`config.mk`:
```
export PLATFORM = asap7
export DESIGN_NAME = passcode_recorder
export DESIGN_NICKNAME = d
export VERILOG_FILES = /design/src/rtl/passcode_recorder.sv
export SDC_FILE = /design/constraint.sdc
export NUM_CORES = 1
export LEC_CHECK = 0
export BUFFER_PORTS_ARGS = -buffer_cell BUFx2_ASAP7_75t_R
export CAP_MARGIN = 10
export CORE_MARGIN = 3
export CORE_UTILIZATION = 30
export CORNER = TC
export DETAILED_ROUTE_END_ITERATION = 10
export GPL_ROUTABILITY_DRIVEN = 0
export PLACE_DENSITY = 0.54
export REMOVE_ABC_BUFFERS = 1
export SYNTH_ARGS = -nofsm -noshare
export SYNTH_HDL_FRONTEND = slang
export SYNTH_SLANG_ARGS = --single-unit
```
`constraint.sdc`:
```
# times in ps, capacitances in fF
create_clock -name Clk -period 520 [get_ports Clk]
set_input_delay 26 -clock Clk [delete_from_list [all_inputs] [get_ports Clk]]
set_output_delay 26 -clock Clk [all_outputs]
set_load 2 [all_outputs]
```
`src/rtl/passcode_recorder.sv`:
```
// passcode_recorder
//   Captures an entry of NUM_KEYS distinct keys (values 1..NUM_KEYS) from
//   one-cycle keypad strobes. Out-of-range and repeated keys are rejected
//   with a pulse. A partial entry is dropped on clear or after TIMEOUT idle
//   cycles in capture. A complete entry commits atomically to passcode.
//
// Ports
//   Clk        clock, all state on posedge
//   Reset      asynchronous active-high reset
//   EN         capture enable; gates key_valid and freezes the timer
//   key_valid  one-cycle strobe qualifying key_val
//   key_val    key value
//   clear      synchronous abort of the partial entry, independent of EN
//   passcode   committed code, digit i at [i*KEY_W +: KEY_W]
//   seen_mask  bit k-1 set once key k is accepted in the current entry
//   count      keys accepted in the current entry
//   code_valid one-cycle pulse, passcode just updated
//   dup_err    one-cycle pulse, repeated key rejected
//   range_err  one-cycle pulse, key_val was 0 or above NUM_KEYS
//   timeout    one-cycle pulse, entry aborted by the idle timer
module passcode_recorder #(
    parameter int NUM_KEYS = 12,
    parameter int KEY_W    = 4,
    parameter int TIMEOUT  = 0
) (
    input  logic                          Clk,
    input  logic                          Reset,
    input  logic                          EN,
    input  logic                          key_valid,
    input  logic [KEY_W-1:0]              key_val,
    input  logic                          clear,
    output logic [NUM_KEYS*KEY_W-1:0]     passcode,
    output logic [NUM_KEYS-1:0]           seen_mask,
    output logic [$clog2(NUM_KEYS+1)-1:0] count,
    output logic                          code_valid,
    output logic                          dup_err,
    output logic                          range_err,
    output logic                          timeout
);

    localparam int CW = $clog2(NUM_KEYS + 1);
    // A disabled timer still needs a legal one-bit register.
    localparam int TW = (TIMEOUT > 0) ? $clog2(TIMEOUT + 1) : 1;
    localparam int PW = NUM_KEYS * KEY_W;

    localparam logic [KEY_W-1:0] KEY_MAX    = KEY_W'(NUM_KEYS);
    localparam logic [CW-1:0]    LAST_IDX   = CW'(NUM_KEYS - 1);
    localparam logic [TW-1:0]    TIMER_LAST = TW'((TIMEOUT > 0) ? TIMEOUT - 1 : 0);

    function automatic logic [PW-1:0] reset_code();
        logic [PW-1:0] c;
        c = '0;
        for (int unsigned i = 0; i < NUM_KEYS; i++) begin
            c[i*KEY_W +: KEY_W] = KEY_W'(i + 1);
        end
        return c;
    endfunction

    localparam logic [PW-1:0] RESET_CODE = reset_code();

    typedef enum logic {
        S_IDLE,
        S_CAPTURE
    } state_t;

    state_t              state_q;
    logic [PW-1:0]       buf_q;
    logic [PW-1:0]       passcode_q;
    logic [NUM_KEYS-1:0] seen_mask_q;
    logic [CW-1:0]       count_q;
    logic [TW-1:0]       timer_q;
    logic                code_valid_q;
    logic                dup_err_q;
    logic                range_err_q;
    logic                timeout_q;

    logic                key_ev_d;
    logic                in_range_d;
    logic [NUM_KEYS-1:0] key_bit_d;
    logic                dup_d;
    logic [PW-1:0]       commit_d;
    logic                timer_run_d;
    logic                timer_hit_d;

    always_comb begin
        key_ev_d   = key_valid & EN;
        in_range_d = (key_val != '0) && (key_val <= KEY_MAX);
        key_bit_d  = '0;
        if (in_range_d) begin
            key_bit_d = NUM_KEYS'(1) << (key_val - KEY_W'(1));
        end
        dup_d = |(seen_mask_q & key_bit_d);
        // Completed code: buffered digits plus the completing key in the top slot.
        commit_d = buf_q;
        commit_d[(NUM_KEYS-1)*KEY_W +: KEY_W] = key_val;
        timer_run_d = (TIMEOUT > 0) && (state_q == S_CAPTURE) && EN;
        // Hit on the edge that would take the idle count to TIMEOUT.
        timer_hit_d = timer_run_d && (timer_q == TIMER_LAST);
    end

    always_ff @(posedge Clk or posedge Reset) begin
        if (Reset) begin
            state_q      <= S_IDLE;
            buf_q        <= '0;
            passcode_q   <= RESET_CODE;
            seen_mask_q  <= '0;
            count_q      <= '0;
            timer_q      <= '0;
            code_valid_q <= 1'b0;
            dup_err_q    <= 1'b0;
            range_err_q  <= 1'b0;
            timeout_q    <= 1'b0;
        end else begin
            code_valid_q <= 1'b0;
            dup_err_q    <= 1'b0;
            range_err_q  <= 1'b0;
            timeout_q    <= 1'b0;

            if (clear) begin
                state_q     <= S_IDLE;
                buf_q       <= '0;
                seen_mask_q <= '0;
                count_q     <= '0;
                timer_q     <= '0;
            end else if (key_ev_d) begin
                timer_q <= '0;
                if (!in_range_d) begin
                    range_err_q <= 1'b1;
                end else if (dup_d) begin
                    dup_err_q <= 1'b1;
                end else if (count_q == LAST_IDX) begin
                    passcode_q   <= commit_d;
                    code_valid_q <= 1'b1;
                    state_q      <= S_IDLE;
                    buf_q        <= '0;
                    seen_mask_q  <= '0;
                    count_q      <= '0;
                end else begin
                    for (int unsigned i = 0; i < NUM_KEYS; i++) begin
                        if (count_q == CW'(i)) begin
                            buf_q[i*KEY_W +: KEY_W] <= key_val;
                        end
                    end
                    seen_mask_q <= seen_mask_q | key_bit_d;
                    count_q     <= count_q + CW'(1);
                    state_q     <= S_CAPTURE;
                end
            end else if (timer_hit_d) begin
                state_q     <= S_IDLE;
                buf_q       <= '0;
                seen_mask_q <= '0;
                count_q     <= '0;
                timer_q     <= '0;
                timeout_q   <= 1'b1;
            end else if (timer_run_d) begin
                // Below TIMER_LAST here, so the increment cannot wrap.
                timer_q <= timer_q + TW'(1);
            end
        end
    end

    assign passcode   = passcode_q;
    assign seen_mask  = seen_mask_q;
    assign count      = count_q;
    assign code_valid = code_valid_q;
    assign dup_err    = dup_err_q;
    assign range_err  = range_err_q;
    assign timeout    = timeout_q;

endmodule
```
==> results of run 1 <==
-- where the power goes --
part | total, mW | internal (mW) | leakage [nW] | switching (mW)
sequential | 0.164 | 0.161 | 17.2 | 0.00305
combinational | 0.0473 | 0.0138 | 51.5 | 0.0335
clock | 0.153 | 0.0693 | 2.69 | 0.0840
-- kinds of logic (layout without fill, tap and decap cells) --
logic type / Yosys count / in the layout
AO/OA/AOI/OAI: 147 / 147
buffers and inverters: 144 / 210
flip-flops: 111 / 111
other: 2 / 112
AND/OR/NAND/NOR: 176 / 176
-- cell type report --
class | instances | area share [%]
tap | 122 | 3.64
timing repair buffer | 93 | 7.21
clock inverter | 2 | 0.224
sequential | 111 | 43.1
inverter | 101 | 4.59
clock buffer | 14 | 1.90
tie | 112 | 5.02
multi-input combinational | 323 | 34.3
-- worst reg2reg max path: stages (launching register included) --
cell and delay (ps):
DFFASRHQNx1 75, AND2x2 31, AO21x1 22, OA33x2 58
NAND3x1 33, BUFx3 42, OR3x1 32, INVx2 43
OA21x2 53
-- per-layer routing --
layer  vias up  global-route usage [%]  wire (µm)
M6           0                       0          0
M4          61                    1.39        140
M2        3331                    10.4        789
M5           0                    1.67         83
M7           -                       0          0
M3         282                    8.81        921
M1        2210                       -          -
-- state kept, by name, indices dropped and copies added, names as in the netlist --
register	flops
dup_err	1
count	4
code_valid	1
passcode	48
seen_mask	12
buf_q	44
range_err	1
-- cell usage after synthesis, drive strengths merged, types with 3 or more instances --
master     number  area [µm²]
OAI21           5       0.583
AOI21          34        3.97
OR2             6       0.525
AO32            6       0.700
OR4            38        3.88
INV           101        4.45
OA21           41        4.18
AO31            5        1.17
AO22            8        1.05
BUF            43        3.89
AND4           30        3.06
AO21           35        3.06
AOI211          8        1.40
OA211           3       0.350
AND2            9       0.787
AND3           42        3.67
DFFASRHQN     111        42.1
OR3            15        1.31
NAND3           3       0.481
NAND2          16        1.46
NOR2           17        1.49
-- worst max path at each step --
stage	from	depth (start not counted)	endpoint	slack, ps
CTS	seen_mask[5]	8	passcode[26]	130
finish	seen_mask[5]	8	passcode[16]	128
global placement	key_val[2]	9	passcode[30]	123
global route	seen_mask[5]	8	passcode[18]	114
detailed placement	key_val[2]	9	passcode[31]	117
floorplan	seen_mask[5]	7	passcode[0]	-6
-- cells in the final DEF, fill, tap and decap left out, drive strengths merged --
cell	synthesis	layout
OR4	38	38
BUF	43	107
AND4	30	30
OR3	15	15
DFFASRHQN	111	111
TIELO	1	1
OR2	6	6
NOR2	17	17
AO32	6	6
AND2	9	9
OA21	41	41
OA33	1	1
TIEHI	1	111
AOI21	34	34
INV	101	103
OA31	1	1
OA211	3	3
OAI21	5	5
AO22	8	8
NAND3	3	3
AO31	5	5
AO21	35	35
AND3	42	42
NAND2	16	16
AOI211	8	8
-- repair_timing --
item                      CTS  global route
hold buffers                8             0
hold endpoints to repair   31             0
setup buffers               0             0
-- through the flow --
stage / power, mW / setup TNS, ps / cells
final: 0.365 / 0 / 878
after global routing: 0.379 / 0 / 878
after CTS: 0.368 / 0 / 878
after detailed placement: 0.216 / 0 / 854
after global placement: 0.216 / 0 / 854
after floorplan: 0.204 / -163 / 647
==> impl_metrics.json, run 1 <==
{
  "syn-cell-area_um2": 84.0,
  "fin_util_pct": 35.5,
  "cts_buffer_depth": 2,
  "hp-class": "in -> async",
  "core_um2": 275,
  "cts_buffers": 9,
  "worst_path_max_delay_cell": "DFFASRHQNx1",
  "cap_violations": 0,
  "slowest_delay_ps": 75,
  "dieArea_um2": 517,
  "ioPinCount": 77,
  "path_clk_slew_ps": 31,
  "cp_max_fo": 30,
  "hold_violations": 0,
  "holdWs_ps": 3.87,
  "dpl_cell_area_um2": 95.0,
  "antenna_left": 0,
  "synth_xor_area_share_pct": 0,
  "wl_per_cell_um": 2.20,
  "clock_latency_ps": 69,
  "synth_compound_area_share_pct": 20.0,
  "cp_num_buf_inv": 2,
  "irDropWorstVdd_uv": 1000,
  "reg2reg_from": "seen_mask[5]",
  "dieHeight_um": 22.7,
  "setup_viol": 0,
  "crit_type": "reg -> reg",
  "synthArstFlopShare_pct": 100,
  "status": "finished clean",
  "end_kind": "flip-flop",
  "grt_max_degree": 62,
  "grt.total_usage_pct": 4.55,
  "worst_setup_path_start_kind": "flip-flop",
  "crit_required_ps": 584,
  "grt_pass1_wl_um": 2980,
  "cts_resized": 0,
  "r2r_end": "passcode[16]",
  "vias_per_cell": 6.70,
  "die_w_um": 22.7,
  "grt_pass1_vias": 5126,
  "period_share_pct": 75.4,
  "synth-simple-area-share_pct": 19.8,
  "drv_slew": 0,
  "clockRootBuffer": "BUFx4",
  "crit_arrival_ps": 457,
  "period_needed_ps": 392,
  "seq_area_um2": 42.1,
  "critPathTopFamily": "compound AO/OA/AOI/OAI gates",
  "path_cells": "AND2x2 > AO21x1 > OA33x2 > NAND3x1 > BUFx3 > OR3x1 > INVx2 > OA21x2",
  "synth.distinct_cells": 30,
  "cts_max_level": 3,
  "syn_area_per_cell_um2": 0.145,
  "yosysWarnings": 1,
  "first_iter_violations": 156,
  "worst_pin_slew_ps": 180,
  "multi_input_area_um2": 33.5,
  "drc": 0,
  "synth_comb_area_leader": "compound AO/OA/AOI/OAI gates",
  "ys.flop_type": "DFFASRHQNx1",
  "synth_fa_ha_area_share_pct": 0,
  "firstDrtPassIters": 2,
  "yosysSeqAreaShare_pct": 50.1,
  "synth_cells": 580,
  "cts_tree": "done",
  "design_area_um2": 97.6,
  "max_slew_margin_pct": 43.9,
  "fin_worst_skew_ps": 5.40,
  "nNetsFinal": 760,
  "rrSetupSlack_ps": 128,
  "ff2ff_path_depth": 8,
  "finalWirelength_um": 1940,
  "leakagePower_nw": 71.3,
  "power_density_mw_per_mm2": 3740,
  "port_buffers": 75,
  "fp-row-count": 61,
  "ys_seq_elements": 111,
  "diodes": 0,
  "rsz0062_at_grt": "no",
  "syn_to_final_growth_pct": 16.2,
  "nFillCells": 1395,
  "drive_above_1_share_pct": 23.7,
  "initial_core_util_pct": 30.6,
  "post-place-ws_ps": 117,
  "post-dp-hpwl_um": 1410,
  "clock-sinks": 111,
  "vias": 5884,
  "grt-ovfl-total": 0,
  "fin_ws_ps": 128,
  "fmax_mhz": 2550
}
No activity file was read; power rests on OpenSTA's default activity.
==> run 2, diff against run 1 <==
==> constraint.sdc (replaced) <==
# times in ps, capacitances in fF
create_clock -name Clk -period 410 [get_ports Clk]
set_input_delay 20.5 -clock Clk [delete_from_list [all_inputs] [get_ports Clk]]
set_output_delay 20.5 -clock Clk [all_outputs]
set_load 2 [all_outputs]
==> run 2 against run 1 <==
Worst setup slack worse by 71 ps. Clock power up 20%. Sequential power up 27%. Cell area up 1.3%. Final cell count up 1.4%. Global-route usage about the same. Non-clock buffer count up 12. Sequential share of layout area down 0.55 points. Fmax up 11%. Flip-flop and latch count unchanged.
==> impl_metrics.json, run 2 (synthesis gave the netlist of run 1 again) <==
{
  "swShare_pct": 35.7,
  "period_share_pct": 86.2,
  "crit_type": "reg -> reg",
  "cts_resized": 0,
  "path_clk_slew_ps": 34,
  "cp_max_fo": 30,
  "clock_latency_ps": 70,
  "p_int_mw": 0.292,
  "rsz0062_at_grt": "no",
  "ioPinCount": 77,
  "max_slew_margin_pct": 38.7,
  "min_to": "dup_err",
  "r2r_end": "passcode[16]",
  "hp-start": "EN",
  "holdPathStages": 5,
  "wl_m2_um": 791,
  "grt.total_usage_pct": 4.60,
  "post-place-ws_ps": 60.9,
  "port_buffers": 75,
  "firstDrtPassIters": 4,
  "crit_required_ps": 462,
  "power_density_mw_per_mm2": 4600,
  "nFillCells": 1427,
  "seq_area_um2": 42.1,
  "grt_pass1_wl_um": 3020,
  "irDropWorstVdd_uv": 1460,
  "cts_max_level": 3,
  "fmax_mhz": 2830,
  "fin_tns_setup_ps": 0,
  "fin_worst_skew_ps": 6.53,
  "leakagePower_nw": 72.6,
  "wl_per_cell_um": 2.20,
  "routed-wl-m3_um": 942,
  "finalWirelength_um": 1960,
  "rrSetupSlack_ps": 57,
  "dieArea_um2": 517,
  "dieHeight_um": 22.7,
  "p_sw_mw": 0.162,
  "grt_max_degree": 52,
  "status": "finished clean",
  "grt_pass1_vias": 5435,
  "clockRootBuffer": "BUFx4",
  "drc": 0,
  "fin_ws_ps": 56.5,
  "m4_length_um": 150,
  "reg2reg_from": "count[0]",
  "syn_to_final_growth_pct": 17.7,
  "cts_tree": "done",
  "post-dp-hpwl_um": 1460,
  "multi_input_area_um2": 33.5,
  "vias": 5825,
  "hp-class": "in -> reg",
  "worst_setup_path_start_kind": "flip-flop",
  "end_kind": "flip-flop",
  "clkPwrFrac_pct": 40.6,
  "drive_above_1_share_pct": 24.9,
  "drv_slew": 0,
  "clock-sinks": 111,
  "comb_power_share_pct": 13.7,
  "grt-ovfl-total": 0,
  "die_w_um": 22.7,
  "diodes": 0,
  "worst_pin_slew_ps": 196,
  "design_area_um2": 98.9,
  "cts_buffers": 9,
  "pwr-share-seq_pct": 45.7,
  "dpl_cell_area_um2": 95.8,
  "initial_core_util_pct": 30.6,
  "largest_register_ffs": 48,
  "nNetsFinal": 772,
  "cap_violations": 0,
  "period_needed_ps": 353,
  "ff2ff_path_depth": 6,
  "vias_per_cell": 6.54,
  "cts_buffer_depth": 2,
  "core_um2": 275,
  "hold_violations": 0,
  "layout_common_cells": "DFFASRHQNx1 (111), TIEHIx1 (111), INVx1 (98), BUFx2 (85), AND3x1 (42)",
  "crit_arrival_ps": 405,
  "antenna_left": 0,
  "first_iter_violations": 133,
  "fp-row-count": 61,
  "setup_viol": 0
}
-- run 2: power groups by stage --
| stage | logic, mW | clock network [mW] | registers (mW) |
|---|---|---|---|
| detailed placement | 0.0605 | 0 | 0.215 |
| floorplan | 0.0440 | 0 | 0.215 |
| CTS | 0.0621 | 0.189 | 0.208 |
| global placement | 0.0607 | 0 | 0.215 |
| finish | 0.0622 | 0.184 | 0.208 |
| global route | 0.0663 | 0.196 | 0.208 |
-- run 2: per-stage QoR --
| stage | hold slack (ps) | total power [mW] | utilization (%) | instances |
|---|---|---|---|---|
| global placement | 44.8 | 0.276 | 34.9 | 864 |
| CTS | 1.92 | 0.459 | 35.9 | 889 |
| global route | 2.43 | 0.471 | 36.0 | 890 |
| floorplan | 23.0 | 0.259 | - | 647 |
| detailed placement | 45.5 | 0.276 | 34.9 | 864 |
| finish | 4.73 | 0.455 | 36.0 | 890 |
-- run 2: worst max path at each step --
stage	startpoint	cells past startpoint	slack [ps]	to
3_5_place_dp	key_val[2]	8	61	passcode[5]
3_3_place_gp	key_val[3]	8	63	buf_q[15]
5_1_grt	count[0]	6	42	passcode[18]
2_1_floorplan	seen_mask[5]	7	-116	passcode[0]
6_report	count[0]	6	57	passcode[16]
4_1_cts	count[0]	6	62	passcode[1]
-- run 2: layer usage --
layer | share of wire (%) | vias up | GRT usage, %
M7 | 0 | - | 0
M6 | 0 | 0 | 0
M5 | 3.8 | 0 | 1.47
M4 | 7.7 | 65 | 1.63
M3 | 48 | 230 | 9.19
M2 | 40 | 3296 | 10.1
M1 | - | 2234 | -
-- run 2: worst max-delay path, cell delays in order (launching register included) --
cell and delay (ps):
DFFASRHQNx1 90, NOR2x1 44, AND3x1 46, NAND2x1 17, OR3x1 38, INVx2 54
OA21x2 40
-- run 2: layout make-up --
type | instances | area share, %
sequential | 111 | 42.6
multi-input combinational | 323 | 33.9
timing repair buffer | 105 | 8.16
tie | 112 | 4.96
inverter | 101 | 4.53
tap | 122 | 3.60
clock buffer | 11 | 1.34
clock inverter | 5 | 0.988
-- run 2: timing repair --
action / 4_1_cts / 5_1_grt
hold buffers: 9 / 1
setup buffers: 0 / 0
hold endpoints to repair: 60 / 4
==> run 3, diff against run 2 <==
--- a/config.mk
+++ b/config.mk
@@ -7,12 +7,14 @@
 export LEC_CHECK = 0
 export BUFFER_PORTS_ARGS = -buffer_cell BUFx2_ASAP7_75t_R
 export CAP_MARGIN = 10
+export CELL_PAD_IN_SITES_DETAIL_PLACEMENT = 1
+export CELL_PAD_IN_SITES_GLOBAL_PLACEMENT = 1
 export CORE_MARGIN = 3
 export CORE_UTILIZATION = 30
 export CORNER = TC
 export DETAILED_ROUTE_END_ITERATION = 10
 export GPL_ROUTABILITY_DRIVEN = 0
-export PLACE_DENSITY = 0.54
+export PLACE_DENSITY = 0.62
 export REMOVE_ABC_BUFFERS = 1
 export SYNTH_ARGS = -nofsm -noshare
 export SYNTH_HDL_FRONTEND = slang
==> run 3 against run 2 <==
Global-route usage grew 0.23 points. Clock power about the same. Utilization shrank 0.22 points. Routed wire length grew 6.4%. Fmax down 4.3%. Power increased by 0.42%. Sequential share of layout area rose by 0.27 points. Register-to-register slack got worse by 16 ps. Hold slack lost 0.73 ps. Worst setup slack worse by 16 ps. Sequential power barely moved. First-iteration DRC count increased by 18%. Critical endpoint is now buf_q[14]. Highest routed layer unchanged.
==> impl_metrics.json, run 3 (synthesis gave the netlist of run 1 again) <==
{
  "hp-class": "in -> reg",
  "worst_pin_slew_ps": 259,
  "p_sw_mw": 0.160,
  "worst_path_max_delay_cell": "DFFASRHQNx1",
  "rsz0062_at_grt": "no",
  "power_density_mw_per_mm2": 4650,
  "pwr-share-seq_pct": 45.6,
  "cts_max_level": 3,
  "worst_setup_path_start_kind": "flip-flop",
  "ioPinCount": 77,
  "holdWs_ps": 4.01,
  "vias_per_cell": 6.76,
  "end_kind": "flip-flop",
  "firstDrtPassIters": 4,
  "fin_util_pct": 35.8,
  "hold_violations": 0,
  "cp_num_buf_inv": 1,
  "fin_worst_skew_ps": 6.90,
  "design_area_um2": 98.3,
  "largest_register_ffs": 48,
  "drive_above_1_share_pct": 24.5,
  "antenna_left": 0,
  "setup_viol": 0,
  "crit_type": "reg -> reg",
  "cp_max_fo": 41,
  "wl_per_cell_um": 2.35,
  "cap_violations": 0,
  "port_buffers": 75,
  "crit_required_ps": 462,
  "swShare_pct": 35.0,
  "nNetsFinal": 768,
  "dieArea_um2": 517,
  "finalWirelength_um": 2090,
  "syn_to_final_growth_pct": 17.0,
  "grt_pass1_wl_um": 3190,
  "slowest_delay_ps": 77,
  "post-dp-hpwl_um": 1510,
  "p_int_mw": 0.297,
  "cts_resized": 0,
  "grt-ovfl-total": 0,
  "cts_tree": "done",
  "period_needed_ps": 369,
  "vias": 5988,
  "clockRootBuffer": "BUFx4",
  "comb_power_share_pct": 13.4,
  "crit_arrival_ps": 421,
  "dieHeight_um": 22.7,
  "grt_max_degree": 111,
  "drc": 0,
  "grt.total_usage_pct": 4.83,
  "dp.cells": 859,
  "initial_core_util_pct": 30.6,
  "period_share_pct": 90.1,
  "fmax_mhz": 2710,
  "final_cells": 886,
  "cts_buffer_depth": 2,
  "critPathTopFamily": "compound AO/OA/AOI/OAI gates",
  "clock_latency_ps": 70,
  "dpl_cell_area_um2": 95.3,
  "leakagePower_nw": 72.0,
  "die_w_um": 22.7,
  "status": "finished clean",
  "path_cells": "AND2x2 > AO21x1 > OA33x2 > NAND3x1 > BUFx3 > OA31x2 > AO22x1",
  "clock-sinks": 111,
  "diodes": 0,
  "core_um2": 275,
  "first_iter_violations": 157,
  "cts_buffers": 9,
  "drv_slew": 0,
  "path_clk_slew_ps": 34,
  "irDropWorstVdd_uv": 1790,
  "grt_pass1_vias": 5746,
  "max_slew_margin_pct": 19.1,
  "layout_common_cells": "DFFASRHQNx1 (111), TIEHIx1 (111), INVx1 (98), BUFx2 (86), AND3x1 (42)",
  "fp-row-count": 61,
  "clkPwrFrac_pct": 41.0
}
==> run 3: cell types whose count changed in the layout (fill, tap and decap cells not counted), sizes merged <==
cell	change
CKINVDC	-1
BUF	-3
==> run 3: cell type report <==
class | instances | area (µm²)
tie | 112 | 4.90
timing repair buffer | 101 | 7.64
tap | 122 | 3.56
clock inverter | 4 | 0.612
sequential | 111 | 42.1
clock buffer | 12 | 1.50
fill | 1621 | 177
inverter | 101 | 4.48
multi-input combinational | 323 | 33.5
==> run 3: worst reg2reg max path: cells and delay by family, from the launching register on <==
| family | cells | stage delay (ps) |
|---|---|---|
| buf+inv | 1 | 59 |
| compound gates | 4 | 151 |
| simple gates | 2 | 64 |
| flops | 1 | 77 |
==> run 3: timing repair <==
action                    CTS  global route
hold endpoints to repair    5             0
hold buffers               11             0
setup buffers               0             0
==> run 3: final timing paths <==
check | endpoint | depth (start not counted) | startpoint | slack [ps]
worst max-delay path | buf_q[14] | 7 | seen_mask[5] | 41
worst min-delay path | dup_err | 3 | clear | 4
worst max register to register | buf_q[14] | 7 | seen_mask[5] | 41
worst min register to register | buf_q[11] | 1 | buf_q[11] | 55
max in group asynchronous | passcode[46] | 6 | Reset | 233
min in group asynchronous | passcode[4] | 6 | Reset | 11
==> run 3: routing by layer <==
layer / global-route usage [%] / wire, µm / vias up
M1: - / - / 2226
M5: 1.27 / 63 / 0
M3: 10.1 / 1050 / 237
M2: 10.3 / 826 / 3468
M4: 1.80 / 143 / 57
M6: 0 / 0 / 0
M7: 0 / 0 / -
==> run 3: power by group through the flow <==
stage / Clock, mW / Combinational, mW / Sequential [mW]
after floorplan: 0 / 0.0440 / 0.215
after global placement: 0 / 0.0586 / 0.215
after detailed placement: 0 / 0.0593 / 0.215
after CTS: 0.192 / 0.0612 / 0.208
after global routing: 0.200 / 0.0651 / 0.208
final: 0.187 / 0.0613 / 0.208
==> run 3: metrics by stage <==
stage / power (mW) / setup TNS [ps] / worst slack (ps)
after floorplan: 0.259 / -5305 / -116
after global placement: 0.274 / 0 / 47.8
after detailed placement: 0.275 / 0 / 40.5
after CTS: 0.461 / 0 / 42.2
after global routing: 0.474 / 0 / 30.0
final: 0.456 / 0 / 40.6
